[config.mk]
export PLATFORM = ihp-sg13g2
export DESIGN_NAME = decoder_pipe_ctrl
export DESIGN_NICKNAME = d
export VERILOG_FILES = /design/src/rtl/decoder_pipe_ctrl.sv
export SDC_FILE = /design/constraint.sdc
export NUM_CORES = 1
export LEC_CHECK = 0
export BUFFER_PORTS_ARGS = -buffer_cell sg13g2_buf_4
export CAP_MARGIN = 30
export CORE_MARGIN = 22
export CORE_UTILIZATION = 54
export CTS_CLUSTER_SIZE = 7
export DETAILED_ROUTE_END_ITERATION = 10
export GPL_TIMING_DRIVEN = 0
export PLACE_DENSITY = 0.82
export SYNTH_ARGS = -nofsm -noshare
export SYNTH_HDL_FRONTEND = slang
export SYNTH_SLANG_ARGS = --single-unit
[constraint.sdc]
create_clock -name clk_i -period 1.6 [get_ports clk_i]
set_clock_uncertainty 0.1 [all_clocks]
set_input_delay 0.08 -clock clk_i [delete_from_list [all_inputs] [get_ports clk_i]]
set_output_delay 0.08 -clock clk_i [all_outputs]
set_load 0.01 [all_outputs]
[src/rtl/decoder_pipe_ctrl.sv]
// decoder_pipe_ctrl
//   ID-stage decoder for the pipelined MIPS core. Decodes the IF/ID
//   instruction, registers the control bundle and register fields into the
//   ID/EX boundary, and generates the pipeline interlocks:
//     - load-use hazard  : one-cycle stall, bubble inserted into EX
//     - multi-cycle mul  : EX held for MUL_LAT cycles, front end stalled
//     - branch flush     : ID instruction killed, mul hold abandoned
//
// Ports
//   clk_i, rst_i               clock (rising edge), async active-low reset
//   instr_i, instr_valid_i     instruction from IF/ID and its valid flag
//   flush_i                    kill the ID instruction this edge
//   stall_o                    hold PC and IF/ID (combinational)
//   mul_busy_o                 multiply still occupying EX
//   ex_*_o                     registered ID/EX contents
module decoder_pipe_ctrl #(
    parameter int ALU_OP_W   = 4,
    parameter int REG_ADDR_W = 5,
    parameter int MUL_LAT    = 3
) (
    input  logic                  clk_i,
    input  logic                  rst_i,
    input  logic [31:0]           instr_i,
    input  logic                  instr_valid_i,
    input  logic                  flush_i,
    output logic                  stall_o,
    output logic                  ex_valid_o,
    output logic                  ex_reg_write_o,
    output logic                  ex_alu_src_o,
    output logic                  ex_reg_dst_o,
    output logic                  ex_branch_o,
    output logic                  ex_shift_o,
    output logic                  ex_se_o,
    output logic                  ex_mem_read_o,
    output logic                  ex_mem_write_o,
    output logic                  ex_mem_to_reg_o,
    output logic [ALU_OP_W-1:0]   ex_alu_op_o,
    output logic [REG_ADDR_W-1:0] ex_rs_o,
    output logic [REG_ADDR_W-1:0] ex_rt_o,
    output logic [REG_ADDR_W-1:0] ex_rd_o,
    output logic                  ex_illegal_o,
    output logic                  mul_busy_o
);

    // Counter only has to hold MUL_LAT-1.
    localparam int CNT_W = (MUL_LAT > 1) ? $clog2(MUL_LAT) : 1;

    localparam logic [5:0] OP_RTYPE = 6'b000000;
    localparam logic [5:0] OP_BEQ   = 6'b000100;
    localparam logic [5:0] OP_BNE   = 6'b000101;
    localparam logic [5:0] OP_ADDI  = 6'b001000;
    localparam logic [5:0] OP_SLTIU = 6'b001011;
    localparam logic [5:0] OP_ORI   = 6'b001101;
    localparam logic [5:0] OP_LUI   = 6'b001111;
    localparam logic [5:0] OP_LW    = 6'b100011;
    localparam logic [5:0] OP_SW    = 6'b101011;
    localparam logic [5:0] FN_SRA   = 6'b000011;
    localparam logic [5:0] FN_MUL   = 6'b011000;

    typedef struct packed {
        logic                  valid;
        logic                  illegal;
        logic                  reg_write;
        logic                  alu_src;
        logic                  reg_dst;
        logic                  branch;
        logic                  shift;
        logic                  se;
        logic                  mem_read;
        logic                  mem_write;
        logic                  mem_to_reg;
        logic [ALU_OP_W-1:0]   alu_op;
        logic [REG_ADDR_W-1:0] rs;
        logic [REG_ADDR_W-1:0] rt;
        logic [REG_ADDR_W-1:0] rd;
    } idex_t;

    idex_t             ex_q, ex_d, dec;
    logic [CNT_W-1:0]  mul_cnt_q, mul_cnt_d;
    logic              dec_mul, reads_rs, reads_rt;
    logic              mul_busy, load_use;
    logic [5:0]        op, fn;
    logic [REG_ADDR_W-1:0] id_rs, id_rt, id_rd;

    // shamt is consumed by the EX shifter straight from the instruction word.
    logic unused_shamt;
    assign unused_shamt = ^instr_i[10:6];

    assign op    = instr_i[31:26];
    assign fn    = instr_i[5:0];
    assign id_rs = REG_ADDR_W'(instr_i[25:21]);
    assign id_rt = REG_ADDR_W'(instr_i[20:16]);
    assign id_rd = REG_ADDR_W'(instr_i[15:11]);

    // ---------------------------------------------------------------- decode
    always_comb begin
        dec      = '0;
        dec_mul  = 1'b0;
        reads_rs = 1'b0;
        reads_rt = 1'b0;
        dec.valid = 1'b1;
        case (op)
            OP_RTYPE: begin
                dec.alu_op    = ALU_OP_W'(4'b0010);
                dec.reg_dst   = 1'b1;
                dec.reg_write = 1'b1;
                dec.shift     = (fn == FN_SRA);
                reads_rs      = 1'b1;
                reads_rt      = 1'b1;
                if (fn == FN_MUL) begin
                    dec.alu_op = ALU_OP_W'(4'b1000);
                    dec_mul    = 1'b1;
                end
            end
            OP_BEQ, OP_BNE: begin
                dec.alu_op = (op == OP_BEQ) ? ALU_OP_W'(4'b0001) : ALU_OP_W'(4'b0101);
                dec.branch = 1'b1;
                dec.se     = 1'b1;
                reads_rs   = 1'b1;
                reads_rt   = 1'b1;
            end
            OP_ADDI, OP_SLTIU, OP_ORI: begin
                dec.alu_src   = 1'b1;
                dec.reg_write = 1'b1;
                dec.se        = (op == OP_ADDI);
                dec.alu_op    = (op == OP_ADDI)  ? ALU_OP_W'(4'b0000) :
                                (op == OP_SLTIU) ? ALU_OP_W'(4'b0110) :
                                                   ALU_OP_W'(4'b0100);
                reads_rs      = 1'b1;
            end
            OP_LUI: begin
                // lui takes no register source, so it never load-use stalls.
                dec.alu_op    = ALU_OP_W'(4'b0011);
                dec.alu_src   = 1'b1;
                dec.reg_write = 1'b1;
                dec.se        = 1'b1;
            end
            OP_LW: begin
                dec.alu_src    = 1'b1;
                dec.se         = 1'b1;
                dec.mem_read   = 1'b1;
                dec.mem_to_reg = 1'b1;
                dec.reg_write  = 1'b1;
                reads_rs       = 1'b1;
            end
            OP_SW: begin
                dec.alu_src   = 1'b1;
                dec.se        = 1'b1;
                dec.mem_write = 1'b1;
                reads_rs      = 1'b1;
                reads_rt      = 1'b1;
            end
            default: begin
                // Undecodable: travel as a bubble tagged illegal.
                dec.valid   = 1'b0;
                dec.illegal = 1'b1;
            end
        endcase
        if (dec.valid) begin
            dec.rs = id_rs;
            dec.rt = id_rt;
            dec.rd = id_rd;
        end
    end

    // --------------------------------------------------------------- hazards
    assign mul_busy = (mul_cnt_q != '0);

    assign load_use = instr_valid_i && ex_q.valid && ex_q.mem_read && (ex_q.rt != '0) &&
                      ((reads_rs && (id_rs == ex_q.rt)) || (reads_rt && (id_rt == ex_q.rt)));

    // A flush overrides every stall reason in its cycle.
    assign stall_o    = !flush_i && (mul_busy || load_use);
    assign mul_busy_o = mul_busy;

    // ------------------------------------------------------------ next state
    always_comb begin
        ex_d      = ex_q;
        mul_cnt_d = mul_cnt_q;
        if (flush_i) begin
            ex_d      = '0;
            mul_cnt_d = '0;
        end else if (mul_busy) begin
            mul_cnt_d = mul_cnt_q - CNT_W'(1);
        end else if (!instr_valid_i || load_use) begin
            ex_d = '0;
        end else begin
            ex_d = dec;
            if (dec_mul) mul_cnt_d = CNT_W'(MUL_LAT - 1);
        end
    end

    always_ff @(posedge clk_i or negedge rst_i) begin
        if (!rst_i) begin
            ex_q      <= '0;
            mul_cnt_q <= '0;
        end else begin
            ex_q      <= ex_d;
            mul_cnt_q <= mul_cnt_d;
        end
    end

    assign ex_valid_o      = ex_q.valid;
    assign ex_illegal_o    = ex_q.illegal;
    assign ex_reg_write_o  = ex_q.reg_write;
    assign ex_alu_src_o    = ex_q.alu_src;
    assign ex_reg_dst_o    = ex_q.reg_dst;
    assign ex_branch_o     = ex_q.branch;
    assign ex_shift_o      = ex_q.shift;
    assign ex_se_o         = ex_q.se;
    assign ex_mem_read_o   = ex_q.mem_read;
    assign ex_mem_write_o  = ex_q.mem_write;
    assign ex_mem_to_reg_o = ex_q.mem_to_reg;
    assign ex_alu_op_o     = ex_q.alu_op;
    assign ex_rs_o         = ex_q.rs;
    assign ex_rt_o         = ex_q.rt;
    assign ex_rd_o         = ex_q.rd;

endmodule

Yosys cells after proc, flatten, opt, wreduce, memory -nomap -nowiden. Index checks and enable logic that the tools add are counted.

Flip-flop bits (word level): 32. Input bits: 36. Output and inout bits: 32. Word-level logic and storage cells: 82.

Add/subtract/negate cells: 1. Equal/unequal tests: 14. Multiplexer cells: 26. Reductions and logical operators: 25.

Operators by type and width (count): 30-bit two-way mux (3); 6-bit by 4-bit equality test with 1-bit output, second input constant (4); 4-bit one-hot mux with 4 select lines (1); 15-bit two-way mux (1); 6-bit by 3-bit equality test with 1-bit output, second input constant (2); 6-bit equality test, second input constant (2); 2-bit two-way mux (6); 6-bit OR reduction (2); 1-bit two-way mux (11); 5-bit equality test (2); 9-bit OR reduction (1); 8-bit OR reduction (1); 1-bit logical AND (7); 6-bit by 2-bit equality test with 1-bit output, second input constant (1); 6-bit by 5-bit equality test with 1-bit output, second input constant (1); 6-bit zero test (1); 3-bit two-way mux (2); 5-bit nonzero test (1); 5-bit OR reduction (1); 4-bit two-way mux (1); 4-bit OR reduction (1); 1-bit logical OR (3); 3-bit inequality test, second input constant (1); 3-bit nonzero test (1); 8 further kinds (9).

Longest topological paths before layout.
Depth in word-level cells: 10. Depth in mapped cells: 8. Gate-level depth less buffers: 5.

Worst setup path after synthesis. No wires, ideal clock.

Path type: flip-flop to flip-flop. Start: register ex_q, in the netlist ex_rt_o[1]. End: register ex_q, in the netlist ex_rd_o[4]. Library setup time: 0.119 ns. Arrival time: 1.018 ns. Data required time: 1.381 ns. Setup slack: 0.363 ns. Stages on the path, launching flop included: 7. Path buffers: 1. Path through: dfrbpq_1 -> xor2_1 -> nor4_1 -> and2_1 -> buf_2 -> a221oi_1 -> a21o_1.

Longest elaborated chain between the ends: 8. Elaborated cells on any way between the ends: 12. Those cells by class: eq/ne (2); mux (3); reduce/logical (7).

RTL lines: start, declared (RTL line 78) `idex_t ex_q, ex_d, dec;`; start signal, assigned (RTL line 195) `ex_q <= '0;`; start signal, assigned (RTL line 198) `ex_q <= ex_d;`; 5-bit equality test (RTL line 170) `((reads_rs && (id_rs == ex_q.rt)) || (reads_rt && (id_rt == ex_q.rt)));`; 1-bit logical AND (RTL line 170); 1-bit logical OR (RTL line 170); 1-bit logical AND (*) (RTL line 169) `assign load_use = instr_valid_i && ex_q.valid && ex_q.mem_read && (ex_q.rt != '0) &&`; 1-bit logical OR (*) (RTL line 185) `end else if (!instr_valid_i || load_use) begin`; 30-bit two-way mux (*) (RTL line 185); 30-bit two-way mux (*) (RTL line 183) `end else if (mul_busy) begin`; 30-bit two-way mux (*) (RTL line 180) `if (flush_i) begin`.

Every way passes the cells marked *; elsewhere a longest branch is shown, timed or not. The select of a mux whose other input is x is not followed. A chain may end at the register's enable or synchronous reset.

Worst setup path after layout.
Start: register ex_q, in the netlist ex_rt_o[2]. End: output stall_o.

Longest elaborated chain between the ends: 6. Elaborated cells on any way between the ends: 10. Those cells by class: eq/ne (2); reduce/logical (8).

RTL lines: 5-bit equality test (RTL line 170); 1-bit logical AND (RTL line 170); 1-bit logical OR (RTL line 170); 1-bit logical AND (*) (RTL line 169); 1-bit logical OR (*) (RTL line 173) `assign stall_o = !flush_i && (mul_busy || load_use);`; 1-bit logical AND (*) (RTL line 173); end, declared (RTL line 26) `output logic stall_o,`.

Every way passes the cells marked *; elsewhere a longest branch is shown, timed or not.

==> summary.txt <==
Power and ir drop
  • Clock share of power: 24.3%
  • Switching Fraction: 17.0%
  • Combinational share of power: 11.0%
  • Int Pwr: 1.36 mW
  • Pwr Density: 317 mW/mm^2
  • Total net switching power: 0.279 mW
  • Part of the power in registers: about two thirds
  • Maximum vdd drop: 3.52 mV
  • Lkg Pwr: ~150 nW

Final layout
  • Non-Filler Instances: 356
  • Nets: about 390
  • Synthesis-to-layout area growth: 33.4%
  • Share of layout cells above drive strength 1: 27.2%
  • Ant. Diodes: 0

Drt
  • Final WL: 9.41 mm
  • DRC Markers: 0
  • Pre-Repair DR Iteration Count: 4
  • Total vias in the final route: 2213
  • Wire per inst: around 26 um
  • Final ANT Viol Nets: 0
  • Routed vias/inst: 6.22
  • Initial DRC count: 155

GRT
  • Vias in the first global route: about 2200
  • Total grt overflow: 0
  • Global-route wire length before repair: 14.4 mm
  • Largest net degree at the start of global routing: 9
  • Total GRT Usage: 7.93%
  • Initial antenna violation count: 0

Floorplanning
  • # IOs: 68
  • Die width: between 100 and 150 um
  • Initial Utilization: 55.2%
  • Core footprint: 0.00703 sq mm
  • Die H: 129 um
  • Cell row count: 22
  • Num tapcells: 0
  • Die Area: between 0.015 and 0.02 sq mm

Critical path
  • Crit path max fanout: 8
  • WP data arrival: 1.39 ns
  • Crit. End Element: output pin
  • FF-to-FF Start: ex_rt_o[2]
  • Crit path launch: ex_rt_o[2]
  • Crit path required time: approximately 1.4 ns
  • Setup CP Type: flop to output pin
  • Startpoint types: flop

Timing
  • Final Hold Viols: 0
  • Fin. max-slew vios: 0
  • Setup ws final: 0.0320 ns
  • Fin crit share: 98.0%
  • Final min period: 1.57 ns
  • Final setup TNS: 0 ns
  • Final setup fails: 0
  • Rel. slew slack: 86.8%
  • Max-fanout violation count: 0
  • RSZ-0062 raised after global routing: no
  • Fmax: 638 MHz
  • Worst-margin pin slew: 0.331 ns

Flow run
  • Max-Cap Viols: 0

Logic synthesis
  • Post-synthesis net count: 292
  • Post-synth top flop: dfrbpq_1
  • Mean Syn Cell Area: 15.1 sq um
  • Syn Std Cell Area: 0.00388 sq mm
  • Sequential-to-total area share from yosys stat: about 39%
  • Synth warnings: 1
  • Synth cell types: 30
  • Cells after Synth: roughly 260
  • Flops & latches, synth: 31

Clocking
  • Clock transition at path regs: 0.04 ns
  • Worst-skew pair later-pin latency: 0.22 ns
  • CTS Sinks: 31
  • CTS buffer count: 9
  • H-tree levels: 3
  • Max clock buf depth: 2
  • Root Driver: buf_4
  • TritonCTS clock tree: done

Place
  • Routability cong.: 0.516
  • PortBufs: 60
  • Hpwl dp: approximately 7.5 mm
  • DP Cell Count: between 300 and 400
  • Setup WS pre-CTS: -0.0657 ns

Worst hold path
  • Hold crit path type: input port to flop
  • Min-delay src: instr_i[0]

Outcome
  • Status: finished, final reports clean
metal layers:
metal | GRT usage (%) | wire (um) | vias up
Metal1 | - | - | 1134
Metal2 | 21.1 | 4920 | 1009
Metal3 | 11.8 | 4090 | 68
Metal4 | 0 | 388 | 2
Metal5 | 0 | 17 | -
synthesized netlist by cell type, types with 2 or more instances:
cell type   n  area, sq um
dfrbpq_1   31         1520
nand2_1    30          218
and2_1     23          209
a21o_1     22          279
a221oi_1   21          305
o21ai_1    21          191
nor2_1     13         94.3
inv_1       9         49.0
a21oi_1     8         72.6
buf_1       6         43.5
buf_2       6         54.4
nand2b_1    6         54.4
nor4_1      6         65.3
buf_4       5         72.6
buf_8       5          118
nand3_1     5         45.4
nor2b_1     5         45.4
nor3_1      5         45.4
xor2_1      5         72.6
nand4_1     4         43.5
or2_1       4         36.3
xnor2_1     4         58.1
a22oi_1     3         32.5
nand3b_1    2         25.4
or3_1       2         25.4
power groups by stage:
stage | clock [mW] | sequential [mW] | combinational [mW]
3_5_place_dp | 0 | 1.07 | 0.170
3_3_place_gp | 0 | 1.07 | 0.159
2_1_floorplan | 0 | 1.07 | 0.0799
6_report | 0.398 | 1.06 | 0.180
4_1_cts | 0.406 | 1.06 | 0.176
5_1_grt | 0.430 | 1.06 | 0.193
flip-flops by register name, indices dropped and copies added (netlist names):
register / cells
ex_rd_o: 5
ex_rs_o: 5
ex_reg_dst_o: 1
ex_illegal_o: 1
ex_mem_write_o: 1
ex_mem_read_o: 1
ex_valid_o: 1
ex_rt_o: 5
mul_cnt_q: 2
ex_shift_o: 1
ex_alu_op_o: 4
ex_reg_write_o: 1
ex_branch_o: 1
ex_alu_src_o: 1
ex_se_o: 1
area by class of cell:
type,count,area [sq um]
clock buffer,9,131
clock inverter,1,5.44
timing repair buffer,90,1120
inverter,9,49.0
fill,359,1850
multi-input combinational,193,2010
sequential,31,1520
buffer,23,334
critical path: stages (launching register included):
cell and delay, ns:
dfrbpq_2 0.22, or2_1 0.14, a221oi_1 0.17, buf_2 0.13
buf_8 0.07, buf_2 0.12, a22oi_1 0.08, o21ai_1 0.12
buf_4 0.12
cells in the final DEF (no fill, tap or decap), drive strengths merged:
cell type    instances
a21oi                8
a221oi              21
nand4                4
dfrbpq              31
a22oi                3
xor2                 5
inv                 10
nor4                 6
nand3                5
and2                23
nand2b               7
xnor2                4
dlygate4sd3          3
or3                  2
nand2               30
nor3                 6
and3                 1
nor2b                5
or2                  4
o21ai               21
nand3b               2
or4                  1
a21o                22
nor2                13
buf                119
final timing paths:
path	end	slack (ns)	cells past startpoint
max	stall_o	0.03	8
min	ex_shift_o	0.02	5
max reg2reg	ex_rt_o[3]	0.11	8
min reg2reg	mul_cnt_q[0]	0.17	1
max in group asynchronous	ex_alu_op_o[0]	0.76	4
min in group asynchronous	ex_valid_o	0.08	2
logic make-up after synthesis:
| group | count (synthesis) | synth area share (%) |
|---|---|---|
| AO/OA/AOI/OAI | 75 | 22.7 |
| XOR/XNOR | 9 | 3.37 |
| buffers and inverters | 32 | 9.87 |
| flip-flops | 31 | 39.2 |
| AND/OR/NAND/NOR | 109 | 24.9 |
stage by stage:
stage               area (sq um)  utilization, %  power (mW)  hold WS, ns
floorplan                   3880               -        1.15       0.0327
global placement            4750            67.6        1.23        0.128
detailed placement          4920            70.0        1.24        0.137
CTS                         5110            72.7        1.64      0.00653
global route                5170            73.6        1.68       0.0104
finish                      5170            73.6        1.64       0.0165
repair_timing:
item                                    4_1_cts  5_1_grt
endpoints found under the setup margin        1       18
hold buffers                                  3        0
setup buffers                                 1        3
gates resized for setup                       1        8
hold endpoints to repair                      4        0
pin swaps                                     1        2
gates cloned                                  0        0
No activity file was read; power rests on OpenSTA's default activity.
